===== src/rtl/hazard_ctrl_pkg.sv =====
// Shared types and constants for the pipeline hazard controller.
package hazard_ctrl_pkg;

  localparam int unsigned REG_W = 5;
  localparam int unsigned FWD_W_BITS = 2;

  typedef enum logic [1:0] {
    IDLE     = 2'd0,
    MEM_WAIT = 2'd1,
    MEM_ERR  = 2'd2
  } memState_t;

  localparam logic [FWD_W_BITS-1:0] FWD_RF = 2'b00;
  localparam logic [FWD_W_BITS-1:0] FWD_W  = 2'b01;
  localparam logic [FWD_W_BITS-1:0] FWD_M  = 2'b10;

endpackage


===== src/rtl/hazard_ctrl_fwd_sel.sv =====
// Forwarding select for one Execute-stage source operand; M beats W, x0 never forwarded.
module fwd_sel
  import hazard_ctrl_pkg::*;
(
  input  logic [REG_W-1:0]      RsE,
  input  logic [REG_W-1:0]      RdM,
  input  logic [REG_W-1:0]      RdW,
  input  logic                  RegWriteM,
  input  logic                  RegWriteW,
  output logic [FWD_W_BITS-1:0] ForwardE
);

  always_comb begin
    ForwardE = FWD_RF;
    if (RegWriteM && (RdM != '0) && (RdM == RsE)) begin
      ForwardE = FWD_M;
    end else if (RegWriteW && (RdW != '0) && (RdW == RsE)) begin
      ForwardE = FWD_W;
    end
  end

endmodule


===== src/rtl/hazard_ctrl.sv =====
// Stall/flush/forward control for the 5-stage core with a data-memory wait-state FSM.
// Optional stall/flush performance counters under HAZARD_PERF_CNT_EN.
module hazard_ctrl
  import hazard_ctrl_pkg::*;
#(
  parameter int unsigned MEM_TIMEOUT = 16,
  parameter int unsigned CNT_W       = $clog2(MEM_TIMEOUT) + 1
) (
  input  logic                  clk,
  input  logic                  reset,
  input  logic [REG_W-1:0]      Rs1D,
  input  logic [REG_W-1:0]      Rs2D,
  input  logic [REG_W-1:0]      Rs1E,
  input  logic [REG_W-1:0]      Rs2E,
  input  logic [REG_W-1:0]      RdE,
  input  logic [REG_W-1:0]      RdM,
  input  logic [REG_W-1:0]      RdW,
  input  logic                  RegWriteM,
  input  logic                  RegWriteW,
  input  logic                  ResultSrcE0,
  input  logic                  PCSrcE,
  input  logic                  MemReqM,
  input  logic                  MemReadyM,
  output logic                  StallF,
  output logic                  StallD,
  output logic                  StallE,
  output logic                  StallM,
  output logic                  FlushD,
  output logic                  FlushE,
  output logic                  FlushW,
  output logic [FWD_W_BITS-1:0] ForwardAE,
  output logic [FWD_W_BITS-1:0] ForwardBE,
  output logic                  MemErr
`ifdef HAZARD_PERF_CNT_EN
  ,
  output logic [31:0]           StallCnt,
  output logic [31:0]           FlushCnt
`endif
);

  memState_t        state;
  memState_t        stateNext;
  logic [CNT_W-1:0] waitCnt;
  logic [CNT_W-1:0] waitCntNext;
  logic             memErrNext;
  logic             memStall;
  logic             lwStall;

  always_ff @(posedge clk or negedge reset) begin
    if (!reset) begin
      state   <= IDLE;
      waitCnt <= '0;
      MemErr  <= 1'b0;
    end else begin
      state   <= stateNext;
      waitCnt <= waitCntNext;
      MemErr  <= memErrNext;
    end
  end

  // Wait-state sequencing; MEM_ERR is only left through reset.
  always_comb begin
    stateNext   = state;
    waitCntNext = waitCnt;
    memErrNext  = MemErr;
    case (state)
      IDLE: begin
        if (MemReqM && !MemReadyM) begin
          stateNext   = MEM_WAIT;
          waitCntNext = CNT_W'(1);
        end
      end
      MEM_WAIT: begin
        if (MemReadyM) begin
          stateNext   = IDLE;
          waitCntNext = '0;
        end else if (waitCnt == CNT_W'(MEM_TIMEOUT - 1)) begin
          stateNext  = MEM_ERR;
          memErrNext = 1'b1;
        end else begin
          waitCntNext = waitCnt + CNT_W'(1);
        end
      end
      MEM_ERR: begin
        memErrNext = 1'b1;
      end
      default: begin
        stateNext   = IDLE;
        waitCntNext = '0;
      end
    endcase
  end

  always_comb begin
    memStall = 1'b0;
    case (state)
      IDLE:     memStall = MemReqM && !MemReadyM;
      MEM_WAIT: memStall = !MemReadyM;
      MEM_ERR:  memStall = 1'b1;
      default:  memStall = 1'b0;
    endcase
  end

  assign lwStall = ResultSrcE0 && (RdE != '0) && ((Rs1D == RdE) || (Rs2D == RdE));

  // memStall dominates: a frozen back end must not take bubbles from D/E.
  assign StallF = lwStall | memStall;
  assign StallD = lwStall | memStall;
  assign StallE = memStall;
  assign StallM = memStall;
  assign FlushW = memStall;
  assign FlushD = PCSrcE & ~memStall;
  assign FlushE = (lwStall | PCSrcE) & ~memStall;

  fwd_sel u_fwdA (
    .RsE      (Rs1E),
    .RdM      (RdM),
    .RdW      (RdW),
    .RegWriteM(RegWriteM),
    .RegWriteW(RegWriteW),
    .ForwardE (ForwardAE)
  );

  fwd_sel u_fwdB (
    .RsE      (Rs2E),
    .RdM      (RdM),
    .RdW      (RdW),
    .RegWriteM(RegWriteM),
    .RegWriteW(RegWriteW),
    .ForwardE (ForwardBE)
  );

`ifdef HAZARD_PERF_CNT_EN
  always_ff @(posedge clk or negedge reset) begin
    if (!reset) begin
      StallCnt <= '0;
      FlushCnt <= '0;
    end else begin
      if (StallF) StallCnt <= StallCnt + 32'd1;
      if (FlushE) FlushCnt <= FlushCnt + 32'd1;
    end
  end
`endif

endmodule


===== config.mk =====
export PLATFORM = ihp-sg13g2
export DESIGN_NAME = hazard_ctrl
export DESIGN_NICKNAME = d
export VERILOG_FILES = /design/src/rtl/hazard_ctrl_pkg.sv /design/src/rtl/hazard_ctrl_fwd_sel.sv /design/src/rtl/hazard_ctrl.sv
export SDC_FILE = /design/constraint.sdc
export NUM_CORES = 1
export LEC_CHECK = 0
export ABC_AREA = 1
export CORE_AREA = 18 18 81 84
export CTS_CLUSTER_SIZE = 6
export DETAILED_ROUTE_END_ITERATION = 7
export DIE_AREA = 0 0 99 102
export DONT_BUFFER_PORTS = 1
export PLACE_DENSITY = 0.55
export SYNTH_ARGS = -nofsm -noshare
export SYNTH_HDL_FRONTEND = slang
export SYNTH_SLANG_ARGS = --single-unit

===== constraint.sdc =====
create_clock -name clk -period 0.8 [get_ports clk]
set_input_delay 0.2 -clock clk [delete_from_list [all_inputs] [get_ports clk]]
set_output_delay 0.2 -clock clk [all_outputs]
set_load 0.05 [all_outputs]

===== ihp-sg13g2_excerpts/config.mk =====
# Excerpt of ihp-sg13g2/config.mk
# The design's config.mk overrides what is set with ?=.
export DONT_USE_CELLS += \
sg13g2_lgcp_1 \
sg13g2_sighold \
sg13g2_slgcp_1 \
sg13g2_dfrbp_2
export MIN_ROUTING_LAYER    ?= Metal2
export MAX_ROUTING_LAYER    ?= Metal5

===== ihp-sg13g2_excerpts/tech.lef =====
# Excerpt of ihp-sg13g2/lef/sg13g2_tech.lef
LAYER Metal1
  TYPE ROUTING ;
  DIRECTION HORIZONTAL ;
  PITCH 0.42 ;
  WIDTH 0.16 ;
END Metal1
LAYER Metal2
  TYPE ROUTING ;
  DIRECTION VERTICAL ;
  PITCH 0.48 ;
  WIDTH 0.20 ;
END Metal2
LAYER Metal3
  TYPE ROUTING ;
  DIRECTION HORIZONTAL ;
  PITCH 0.42 ;
  WIDTH 0.20 ;
END Metal3
LAYER Metal4
  TYPE ROUTING ;
  DIRECTION VERTICAL ;
  PITCH 0.48 ;
  WIDTH 0.20 ;
END Metal4
LAYER Metal5
  TYPE ROUTING ;
  DIRECTION HORIZONTAL ;
  PITCH 0.42 ;
  WIDTH 0.20 ;
END Metal5
# Excerpt of ihp-sg13g2/lef/sg13g2_stdcell.lef
SITE CoreSite
  CLASS CORE ;
  SIZE 0.48 BY 3.78 ;
END CoreSite

===== ihp-sg13g2_excerpts/setRC.tcl =====
# Excerpt of ihp-sg13g2/setRC.tcl
# kohm/um and pF/um, for estimates until the routed wires are extracted.
set_layer_rc -layer Metal2 -resistance 2.53519E-03 -capacitance 1.69121E-04
set_layer_rc -layer Metal3 -resistance 1.54329E-03 -capacitance 1.82832E-04
set_layer_rc -layer Metal4 -resistance 6.31424E-04 -capacitance 1.66454E-04
set_layer_rc -layer Metal5 -resistance 6.84051E-04 -capacitance 8.57431E-05
set_wire_rc -signal -resistance 2.07259E-03 -capacitance 1.73072E-04
set_wire_rc -clock -resistance 2.48603E-03 -capacitance 1.44812E-04

===== ihp-sg13g2_excerpts/cells.lib =====
/* An excerpt, not the whole library; the values are those that the flow read. It holds, for a
   selection of cell families, the type with the most instances after synthesis of the first run. It
   also covers part of the worst setup path after synthesis of the first run. Delay tables are given
   for some arcs of that path. Further tables are examples, with their first few index points only.
   Everything else is left out. */
/* ihp-sg13g2/lib/sg13g2_stdcell_typ_1p20V_25C.lib */
library (sg13g2_stdcell_typ_1p20V_25C) {
  delay_model : table_lookup;
  capacitive_load_unit (1,pf);
  leakage_power_unit : "1pW";
  time_unit : "1ns";
  voltage_unit : "1V";
  nom_temperature : 25;
  nom_voltage : 1.2;
  operating_conditions (sg13g2_stdcell_typ_1p20V_25C) {
    process : 1;
    temperature : 25;
    voltage : 1.2;
  }
  power_lut_template (POWER_7x7ds1) {
    variable_1 : input_transition_time;
    variable_2 : total_output_net_capacitance;
  }
  lu_table_template (TIMING_DELAY_7x7ds1) {
    variable_1 : input_net_transition;
    variable_2 : total_output_net_capacitance;
  }
  cell (sg13g2_inv_1) {
    area : 5.4432;
    cell_leakage_power : 63.0032;
    pin (Y) {
      direction : "output";
      function : "!(A)";
      max_capacitance : 0.3;
    }
    pin (A) {
      direction : "input";
      capacitance : 0.00286745;
    }
  }
  cell (sg13g2_nand2_1) {
    area : 7.2576;
    cell_leakage_power : 81.2456;
    pin (Y) {
      direction : "output";
      function : "!(A*B)";
      max_capacitance : 0.3;
      internal_power () {
        related_pin : "B";
        rise_power (POWER_7x7ds1) {
          index_1 ("0.0186, 0.0966");
          index_2 ("0.001, 0.0234");
          values ( \
            "0.00191815, 0.00206323", \
            "0.00176814, 0.00192937" \
          );
        }
      }
    }
    pin (A) {
      direction : "input";
      capacitance : 0.00288593;
    }
    pin (B) {
      direction : "input";
      capacitance : 0.00297812;
    }
  }
  cell (sg13g2_nand3_1) {
    area : 9.072;
    pin (Y) {
      direction : "output";
      function : "!(A*B*C)";
      max_capacitance : 0.3;
      timing () {
        related_pin : "C";
        timing_sense : negative_unate;
        timing_type : combinational;
        cell_fall (TIMING_DELAY_7x7ds1) {
          index_1 ("0.0186, 0.0966, 0.174, 0.3294, 0.6408, 1.263, 2.5074");
          index_2 ("0.001, 0.0234, 0.039, 0.0648, 0.108, 0.18, 0.3");
          values ( \
            "0.0571511, 0.192513, 0.285443, 0.439264, 0.696317, 1.12471, 1.839", \
            "0.0828929, 0.223763, 0.317191, 0.471129, 0.728545, 1.15743, 1.87152", \
            "0.099889, 0.250183, 0.344842, 0.499122, 0.756678, 1.18554, 1.8998", \
            "0.123249, 0.295429, 0.395541, 0.55316, 0.811579, 1.24064, 1.95658", \
            "0.153729, 0.37037, 0.482429, 0.65214, 0.919915, 1.35218, 2.06685", \
            "0.191117, 0.4857, 0.621321, 0.817591, 1.11162, 1.56554, 2.29138", \
            "0.248953, 0.650458, 0.832689, 1.07665, 1.42319, 1.93123, 2.70611" \
          );
        }
      }
    }
    pin (A) {
      direction : "input";
      capacitance : 0.00287977;
    }
    pin (B) {
      direction : "input";
      capacitance : 0.00300949;
    }
    pin (C) {
      direction : "input";
      capacitance : 0.00297917;
    }
  }
  cell (sg13g2_nor2_1) {
    area : 7.2576;
    cell_leakage_power : 82.9235;
    pin (Y) {
      direction : "output";
      function : "!(A+B)";
      max_capacitance : 0.3;
    }
    pin (A) {
      direction : "input";
      capacitance : 0.00304068;
    }
    pin (B) {
      direction : "input";
      capacitance : 0.00291906;
    }
  }
  cell (sg13g2_nor4_1) {
    area : 10.8864;
    pin (Y) {
      direction : "output";
      function : "!(A+B+C+D)";
      max_capacitance : 0.3;
      timing () {
        related_pin : "D";
        timing_sense : negative_unate;
        timing_type : combinational;
        cell_rise (TIMING_DELAY_7x7ds1) {
          index_1 ("0.0186, 0.0966, 0.174, 0.3294, 0.6408, 1.263, 2.5074");
          index_2 ("0.001, 0.0234, 0.039, 0.0648, 0.108, 0.18, 0.3");
          values ( \
            "0.0712824, 0.340684, 0.524092, 0.827121, 1.33399, 2.17858, 3.58569", \
            "0.0957404, 0.36616, 0.550425, 0.854404, 1.36177, 2.2068, 3.61504", \
            "0.114737, 0.393262, 0.577371, 0.881373, 1.38924, 2.23396, 3.64324", \
            "0.142229, 0.450934, 0.636209, 0.939482, 1.44672, 2.29249, 3.70033", \
            "0.181979, 0.553765, 0.752806, 1.06226, 1.56895, 2.41377, 3.82111", \
            "0.239627, 0.705366, 0.941185, 1.28362, 1.81035, 2.65385, 4.05714", \
            "0.326447, 0.919395, 1.21411, 1.62979, 2.23262, 3.13332, 4.55137" \
          );
        }
      }
    }
    pin (A) {
      direction : "input";
      capacitance : 0.00298675;
    }
    pin (B) {
      direction : "input";
      capacitance : 0.003003;
    }
    pin (C) {
      direction : "input";
      capacitance : 0.00297233;
    }
    pin (D) {
      direction : "input";
      capacitance : 0.00283259;
    }
  }
  cell (sg13g2_xnor2_1) {
    area : 14.5152;
    cell_leakage_power : 194.767;
    pin (Y) {
      direction : "output";
      function : "!(A^B)";
      max_capacitance : 0.3;
      internal_power () {
        related_pin : "B";
        rise_power (POWER_7x7ds1) {
          index_1 ("0.0186, 0.0966, 0.174");
          index_2 ("0.001, 0.0234, 0.039");
          values ( \
            "0.00795466, 0.0079216, 0.00774113", \
            "0.00761747, 0.00777512, 0.00773681", \
            "0.00762305, 0.00778906, 0.00773407" \
          );
        }
      }
    }
    pin (A) {
      direction : "input";
      capacitance : 0.00562179;
    }
    pin (B) {
      direction : "input";
      capacitance : 0.00508831;
    }
  }
}

**Word-level counts from Yosys, hierarchy flattened**

Cells that the tools add are included.

- $add $sub $neg: 1
- Equal/unequal tests: 14
- Multiplexer cells: 16
- Bitwise operators: 6
- Reduce and logical (&&, ||, !) cells: 19

Operators with widths:

| kind | count |
|---|---|
| $eq 5x5->1 | 6 |
| $mux 5 | 3 |
| $pmux 5 s3 | 1 |
| $reduce_bool 5->1 | 3 |
| $mux 2 | 5 |
| $logic_and 1x1->1 | 9 |
| $reduce_and 3->1 | 3 |
| $ne 2x2->1 const B | 3 |
| $ne 3x3->1 const B | 2 |
| $pmux 2 s3 | 1 |
| $add 5x1->5 const B | 1 |
| $eq 5x4->1 const B | 1 |
| $mux 1 | 4 |
| $pmux 1 s3 | 1 |
| $and 1x1->1 | 2 |
| $eq 2x1->1 const B | 1 |
| $eq 2x2->1 const B | 1 |
| $logic_not 2->1 | 1 |
| $not 1->1 | 2 |
| $or 1x1->1 | 2 |
| $pmux 1 s2 | 1 |
| $reduce_bool 2->1 | 1 |
| $logic_not 1->1 | 1 |
| $logic_or 1x1->1 | 1 |

- Bits in registers: 8
- Logic and storage cells: 59

**Depth between registers and ports, before layout**

Gate-level depths: netlist of the first run.

- Depth in word-level cells: 5
- Gate-level depth with buffers: 8

**By module**

From an unflattened synthesis of the first run, not the netlist that was laid out.

- Cell total of the unflattened synthesis: 163
- Area, all modules: 1734.5 um^2

Modules (own cells, without submodules):

| module | instances | cells each | area each (um^2) |
|---|---|---|---|
| hazard_ctrl | 1 | 79 | 1027.0 |
| fwd_sel | 2 | 42 | 353.8 |

**Worst setup path after synthesis of the first run**

No wires, ideal clock.

- Path kind: input port to output port
- From: in Rs1E[3]
- To: out ForwardAE[0]
- Data arrival time: 1.522 ns
- Required time: 0.600 ns
- Slack: -0.922 ns
- Stages: 4
- Path through: xnor2_1 > nand3_1 > nor4_1 > nor2_1

- Cells in the longest elaborated chain, start to end: 4
- Elaborated cells between the ends (all ways): 6
- Those cells by class: 2 x eq/ne; 2 x mux; 2 x reduce/logical

Ends and longest elaborated chain:

| what | line | text |
|---|---|---|
| start, declared | hazard_ctrl.sv:13 | `input logic [REG_W-1:0] Rs1E,` |
| $eq 5x5->1 | hazard_ctrl_fwd_sel.sv:17 | `end else if (RegWriteW && (RdW != '0) && (RdW == RsE)) begin` |
| $logic_and 1x1->1 | hazard_ctrl_fwd_sel.sv:17 |  |
| $mux 1 | hazard_ctrl_fwd_sel.sv:17 |  |
| $mux 2 (*) | hazard_ctrl_fwd_sel.sv:15 | `if (RegWriteM && (RdM != '0) && (RdM == RsE)) begin` |
| end, declared | hazard_ctrl.sv:31 | `output logic [FWD_W_BITS-1:0] ForwardAE,` |

Every way passes the cells marked *; elsewhere a longest branch is shown, timed or not.

**Worst setup path after layout of the first run**

- From: reg state[1]
- To: out FlushE

- Cells in the longest elaborated chain, start to end: 4
- Elaborated cells between the ends (all ways): 6
- Those cells by class: 2 x eq/ne; 1 x mux; 2 x bitwise; 1 x reduce/logical

Ends and longest elaborated chain:

| what | line | text |
|---|---|---|
| start, declared | hazard_ctrl.sv:41 | `memState_t state;` |
| start signal, assigned | hazard_ctrl.sv:55 | `state <= stateNext;` |
| $eq 2x2->1 (tied with other cells) | hazard_ctrl.sv:96 | `case (state)` |
| $pmux 1 s3 (*) | hazard_ctrl.sv:96 |  |
| $not 1->1 (*) | hazard_ctrl.sv:113 | `assign FlushE = (lwStall \| PCSrcE) & ~memStall;` |
| $and 1x1->1 (*) | hazard_ctrl.sv:113 |  |
| end, declared | hazard_ctrl.sv:29 | `output logic FlushE,` |

Marked as above.

**Use of the excerpt's cells after synthesis of the first run**

Cells by type:

| cell | count | area of all instances (um^2) |
|---|---|---|
| nand2_1 | 28 | 203.2 |
| xnor2_1 | 17 | 246.8 |
| nand3_1 | 10 | 90.7 |
| nor2_1 | 10 | 72.6 |
| inv_1 | 9 | 49.0 |
| nor4_1 | 2 | 21.8 |
| other types (13) | 44 | 794.7 |
| total | 120 | 1478.7 |

**Cell delays on the worst setup path before layout of the first run**

No wires, ideal clock.

- Path kind: input port to output port
- Arrival at the input port: 0.2000 ns

Arc by arc:

| cell | pins | edge in and out | input slew (ns) | fanout | load capacitance (pF) | arc delay (ns) | arrival at the output (ns) |
|---|---|---|---|---|---|---|---|
| xnor2_1 | A -> Y | rise -> rise | 0.0000 | 1 | 0.0031 | 0.0719 | 0.2719 |
| nand3_1 | C -> Y | rise -> fall | 0.0544 | 1 | 0.0027 | 0.0797 | 0.3516 |
| nor4_1 | D -> Y | fall -> rise | 0.0536 | 2 | 0.0530 | 0.7005 | 1.0521 |
| nor2_1 | B -> Y | rise -> fall | 0.9169 | 1 | 0.0500 | 0.4697 | 1.5217 |

- Data arrival time: 1.5217 ns
- Required time: 0.6000 ns
- Slack: -0.9217 ns

==> impl_metrics.tcl, run 1 <==
set metrics [dict create \
    pin_count 55 \
    powerDensity_nw_per_um2 414.0 \
    placement.io_buffers 0 \
    cts.clk_slew.worst_paths_ns 0.05 \
    fin_nets 193 \
    cap_violations 0 \
    grt_pass1_wl_um 5457 \
    intPower_mw 0.6691 \
    dr.pass1.iters 4 \
    grt.overflow.total 0 \
    cts_tree "done" \
    syn_inst 120 \
    synth_top_area_cell "dfrbpq_1" \
    tightest_slew_ns 0.2010 \
    cts_buffer_depth 2 \
    grt_max_degree 9 \
    critPathKind "flop to output pin" \
    path_delay_family "simple AND/OR/NAND/NOR gates" \
    final-hold-violation-count 0 \
    p_sw_mw 0.1397 \
    combPwrFrac_pct 15.2 \
    netSwitchingFraction_pct 17.27 \
    rows 17 \
    insertion_delay_ns 0.15 \
    syn_nets 163 \
    antenna_cells 0 \
    die_area_um2 10100 \
    drc 0 \
    report.final.slew_viol_count 0 \
    start_util_pct 36.88 \
    yosys_register_bits 8 \
    crit_fanout 4 \
    critical_path_arrival_ns 0.88 \
    grt_use_total_pct 4.923 \
    synth_cell_types 19 \
    slew_headroom_pct 91.98 \
    rsz0062_at_grt "true" \
    nFillCells 246 \
    antenna_found_initial 0 \
    seq_area_um2 397.4 \
    fanout_violations 0 \
    timing.hold.ws_ns 0.1392 \
    syn_to_final_growth_pct 32.15 \
    final_util_pct 48.73 \
    crit_path_frequent_cell "o21ai_1" \
    status "finished, violations left" \
    dp_hpwl_um 3087 \
    yosys_warnings 1 \
    cts_sinks 8 \
    ant_nets 0 \
    yosysTopAreaCellShare_pct 26.50 \
    path_cells "nor2_2 > o21ai_1 > o21ai_1 > buf_2 > nand3_1 > nand2_2 > buf_8" \
    setup_slack_ns -0.2834 \
    num_tap_cells 0 \
    final_cell_count_no_fill 148 \
    multiInputGateArea_um2 1081 \
    htree_num_levels 1 \
    fp.dieW_um 99 \
    grt_pass1_vias 836 \
    core_region_area_um2 4010 \
    crit_required_ns 0.60 \
    crit_buf_inv 2 \
    period_minus_slack_ns 1.083 \
    max_freq_mhz 923.0 \
    p_clk_share_pct 20.0 \
    dr_total_vias 790 \
    cp_slowest_cell "dfrbpq_2" \
    critPathLaunchType "flop" \
    endpoint_kind "output pin" \
    ir_drop_v 0.009536 \
    syn_area_per_cell_um2 12.32 \
    synth_area_leaders "dfrbpq_1 27%, xnor2_1 17%, nand2_1 14%" \
    seq_area_frac_synth_pct 26.50 \
    wl_um 3521 \
    p_seq_share_pct 64.8 \
    place_area_um2 1804 \
    setup_violations 18 \
    fin_area_um2 1954 \
    dr.first_iter.drc_count 24 \
    drive_gt1_share_pct 29.05 \
    placedCellCount 141 \
    cts_root_buf "buf_2" \
    leakagePower_nw 139.8 \
    violations "negative setup slack" \
    critPathMaxStageDelay_ns 0.20 \
    period_share_pct 135.4 \
    globalplace.congestion 0.5249 \
    die_h_um 102 \
    avgViaCountPerCell 5.338 \
    finClkSkew_ns 0.003837 \
    hold_path_class "primary input to async pin" \
    wl_per_cell_um 23.79 \
    cts_buffers 3 \
    netlist_area_um2 1479 \
]
==> synth_stat cells <==
| cell | count |
|---|---|
| nor3_2 | 1 |
| nand2_1 | 28 |
| or2_1 | 1 |
| xnor2_1 | 17 |
| nor2b_1 | 1 |
| inv_1 | 9 |
| nand3_1 | 10 |
| nor2_1 | 10 |
| a21oi_1 | 3 |
| xor2_1 | 13 |
| nand4_1 | 2 |
| nor2_2 | 1 |
| inv_2 | 1 |
| dfrbpq_1 | 8 |
| nand2b_1 | 2 |
| nor4_1 | 2 |
| nor3_1 | 5 |
| o21ai_1 | 3 |
| buf_1 | 3 |
==> final timing paths <==
check / start / endpoint / slack (ns) / cells after the start
max: state[1]$_DFFE_PN0P_ / FlushE / -0.28 / 7
min: reset / waitCnt[2]$_DFFE_PN0P_ / 0.14 / 0
max reg2reg: waitCnt[2]$_DFFE_PN0P_ / waitCnt[4]$_DFFE_PN0P_ / -0.10 / 7
min reg2reg: waitCnt[3]$_DFFE_PN0P_ / waitCnt[3]$_DFFE_PN0P_ / 0.30 / 2
max in group asynchronous: reset / MemErr$_DFFE_PN0P_ / 0.64 / 0
min in group clk: MemReadyM / waitCnt[2]$_DFFE_PN0P_ / 0.28 / 4
==> flip-flops by register name, summed over array words and instances, names as in the netlist <==
name / cells
state: 2
waitCnt: 5
MemErr: 1
==> final cells by class <==
type / instances / area share (%)
Clock buffer: 3 / 1.393
Inverter: 10 / 4.271
Multi-Input combinational cell: 99 / 55.34
Timing Repair Buffer: 28 / 18.66
Sequential cell: 8 / 20.33
==> power by group through the flow <==
stage,combinational (mW),sequential (mW),clock [mW]
6_report,0.123,0.525,0.161
5_1_grt,0.132,0.524,0.181
4_1_cts,0.121,0.524,0.166
3_5_place_dp,0.115,0.532,0
3_3_place_gp,0.113,0.532,0
2_1_floorplan,0.100,0.532,0
==> repair_timing <==
| action | 4_1_cts | 5_1_grt |
|---|---|---|
| pin swaps | 9 | 10 |
| setup endpoints to repair | 17 | 19 |
| hold buffers | 0 | 0 |
| resized for setup | 9 | 11 |
| setup buffers | 7 | 4 |
==> layer usage <==
layer | routed length, um | global-route usage, %
Metal5 | 0 | 0
Metal4 | 7 | 0
Metal3 | 1522 | 7.729
Metal2 | 1991 | 12.41
==> through the flow <==
step / total power [mW] / setup WS (ns) / setup TNS (ns)
6_report: 0.8090 / -0.2834 / -2.942
5_1_grt: 0.8365 / -0.3663 / -4.045
4_1_cts: 0.8111 / -0.2792 / -3.657
3_5_place_dp: 0.6470 / -0.1824 / -1.852
3_3_place_gp: 0.6448 / -0.1596 / -1.711
2_1_floorplan: 0.6322 / -0.4646 / -2.286
==> cells by family after synthesis <==
logic type                synth area share [%]
buffers and inverters                    5.276
DFF                                      26.50
xor gates and xnor gates                 29.45
and+or+nand+nor                          35.09
AOI/OAI and AO/OA                        3.681
==> placed cells by master, fill, tap and decap left out <==
master / count
nor4_2: 2
xnor2_1: 17
nand2b_1: 2
nor3_1: 5
nand2_1: 17
xor2_1: 13
inv_1: 6
o21ai_1: 3
nand4_1: 2
inv_2: 2
nand3_1: 10
nand2_2: 11
buf_4: 2
nor2b_1: 1
dfrbpq_1: 5
dfrbpq_2: 3
buf_16: 1
inv_8: 2
buf_2: 9
buf_8: 6
a21oi_1: 3
or2_1: 1
buf_1: 13
nor3_2: 1
nor2_1: 7
nor2_2: 4
==> worst register-to-register path, stage by stage, from the launching register on <==
cell and delay (ns):
dfrbpq_1 0.19, nand3_1 0.13, nor2_2 0.09, nand3_1 0.11, nand3_1 0.07, buf_4 0.12, nand2_1 0.05, nand2_1 0.03
(Power assumes the default switching activity.)
==> run 2, diff against run 1 <==
--- a/config.mk
+++ b/config.mk
@@ -11,6 +11,7 @@
 export DETAILED_ROUTE_END_ITERATION = 7
 export DIE_AREA = 0 0 99 102
 export DONT_BUFFER_PORTS = 1
+export HOLD_SLACK_MARGIN = 0.15
 export PLACE_DENSITY = 0.55
 export SYNTH_ARGS = -nofsm -noshare
 export SYNTH_HDL_FRONTEND = slang
==> impl_metrics.tcl, run 2 (same netlist as run 1, synthesis figures left out) <==
set metrics [dict create \
    grt_max_degree 9 \
    htree_num_levels 1 \
    status "finished, violations left" \
    pin_count 55 \
    drc 0 \
    cts_buffer_depth 2 \
    fin_area_um2 1970 \
    fp.dieW_um 99 \
    ir_drop_v 0.009530 \
    hold_path_class "primary input to flop" \
    fanout_violations 0 \
    num_tap_cells 0 \
    top_regs "waitCnt x5, state x2, MemErr x1" \
    endpoint_kind "output pin" \
    avgViaCountPerCell 5.322 \
    die_h_um 102 \
    regMostFlops "waitCnt" \
    period_share_pct 135.4 \
    setup_slack_ns -0.2834 \
    final_cell_mix "17 x nand2_1, 17 x xnor2_1, 13 x xor2_1, 13 x buf_1, 11 x nand2_2" \
    grt_use_total_pct 4.944 \
    period_minus_slack_ns 1.083 \
    final_util_pct 49.14 \
    dr.first_iter.drc_count 24 \
    wl_per_cell_um 23.66 \
    max_freq_mhz 923.0 \
    cts.clk_slew.worst_paths_ns 0.05 \
    cts_sinks 8 \
    report.final.slew_viol_count 0 \
    syn_to_final_growth_pct 33.25 \
    grt_pass1_wl_um 5486 \
    die_area_um2 10100 \
    routed-wl-metal3_um 1519 \
    powerDensity_nw_per_um2 414.2 \
    start_util_pct 36.88 \
    metal4_length_um 7 \
    antenna_found_initial 0 \
    violations "negative setup slack" \
    placement.io_buffers 0 \
    largest_register_ffs 5 \
    globalplace.congestion 0.5249 \
    grt.overflow.total 0 \
    fin_nets 194 \
    critPathLaunchType "flop" \
    setup_violations 18 \
    final-hold-violation-count 0 \
    dr.pass1.iters 4 \
    crit_required_ns 0.60 \
    cts_buffers 3 \
    cts_root_buf "buf_2" \
    nFillCells 246 \
    crit_fanout 4 \
    cts_tree "done" \
    dp_hpwl_um 3087 \
    grt_pass1_vias 842 \
    insertion_delay_ns 0.15 \
    place_area_um2 1804 \
    core_region_area_um2 4010 \
    drive_gt1_share_pct 28.86 \
    finClkSkew_ns 0.003837 \
    rows 17 \
    cap_violations 0 \
    rsz0062_at_grt "true" \
    leakagePower_nw 139.0 \
    critical_path_arrival_ns 0.88 \
    antenna_cells 0 \
    wl_um 3526 \
    ant_nets 0 \
    dr_total_vias 793 \
    drt-metal2-wl_um 1999 \
    critPathKind "flop to output pin" \
    slew_headroom_pct 90.81 \
    tightest_slew_ns 0.2304 \
]
run 2: changes by cell type in the layout (fill, tap and decap cells not counted):
cell	change
dlygate4sd3_1	+1
run 2: path summary, 6_finish.rpt:
kind                                        start                      to  slack [ns]  cells after the start
hold reg to reg            waitCnt[3]$_DFFE_PN0P_  waitCnt[3]$_DFFE_PN0P_        0.30                      2
setup reg to reg           waitCnt[2]$_DFFE_PN0P_  waitCnt[4]$_DFFE_PN0P_       -0.10                      7
setup / recovery             state[1]$_DFFE_PN0P_                  FlushE       -0.28                      7
hold / removal                          MemReadyM  waitCnt[2]$_DFFE_PN0P_        0.28                      4
min in group asynchronous                   reset    state[0]$_DFFE_PN0P_        0.71                      1
max in group asynchronous                   reset    state[1]$_DFFE_PN0P_        0.07                      1
run 2: area by class of cell:
| class | count | area, um2 | area share (%) |
|---|---|---|---|
| multi-input combinational | 99 | 1081 | 54.88 |
| timing repair buffer | 29 | 381.0 | 19.34 |
| inverter | 10 | 83.46 | 4.236 |
| sequential | 8 | 397.4 | 20.17 |
| clock buffer | 3 | 27.22 | 1.381 |
run 2: stage by stage:
step | power [mW] | setup TNS [ns] | instances | hold slack, ns | setup slack, ns
6_report | 0.8161 | -2.942 | 149 | 0.2768 | -0.2834
5_1_grt | 0.8448 | -4.045 | 149 | 0.2785 | -0.3663
4_1_cts | 0.8187 | -3.657 | 151 | 0.2711 | -0.2792
3_5_place_dp | 0.6470 | -1.852 | 141 | 0.2846 | -0.1824
3_3_place_gp | 0.6448 | -1.711 | 141 | 0.2788 | -0.1596
2_1_floorplan | 0.6322 | -2.286 | 120 | 0.2656 | -0.4646
run 2: report_power, final:
| group | switching [mW] | total [mW] | internal [mW] |
|---|---|---|---|
| Combinational | 0.0574 | 0.130 | 0.0730 |
| Clock | 0.0871 | 0.161 | 0.0742 |
| Sequential | 0 | 0.524 | 0.524 |
| Total | 0.145 | 0.816 | 0.671 |
run 2: per-layer routing:
layer | global-route usage (%) | share of wire [%] | up-vias
Metal3 | 7.729 | 43 | 6
Metal5 | 0 | 0 | -
Metal1 | - | - | 448
Metal4 | 0 | 0.20 | 0
Metal2 | 12.51 | 57 | 339
run 2: what timing repair did:
item,CTS,global route
setup buffers,7,4
pin swaps,9,10
endpoints found under the setup margin,17,19
hold buffers,1,0
hold endpoints to repair,8,0
resized for setup,9,11
run 2: worst max-delay path, stage by stage, from the launching register on:
cell	delay (ns)
dfrbpq_2	0.20
nor2_2	0.07
o21ai_1	0.07
o21ai_1	0.05
buf_2	0.12
nand3_1	0.09
nand2_2	0.05
buf_8	0.09
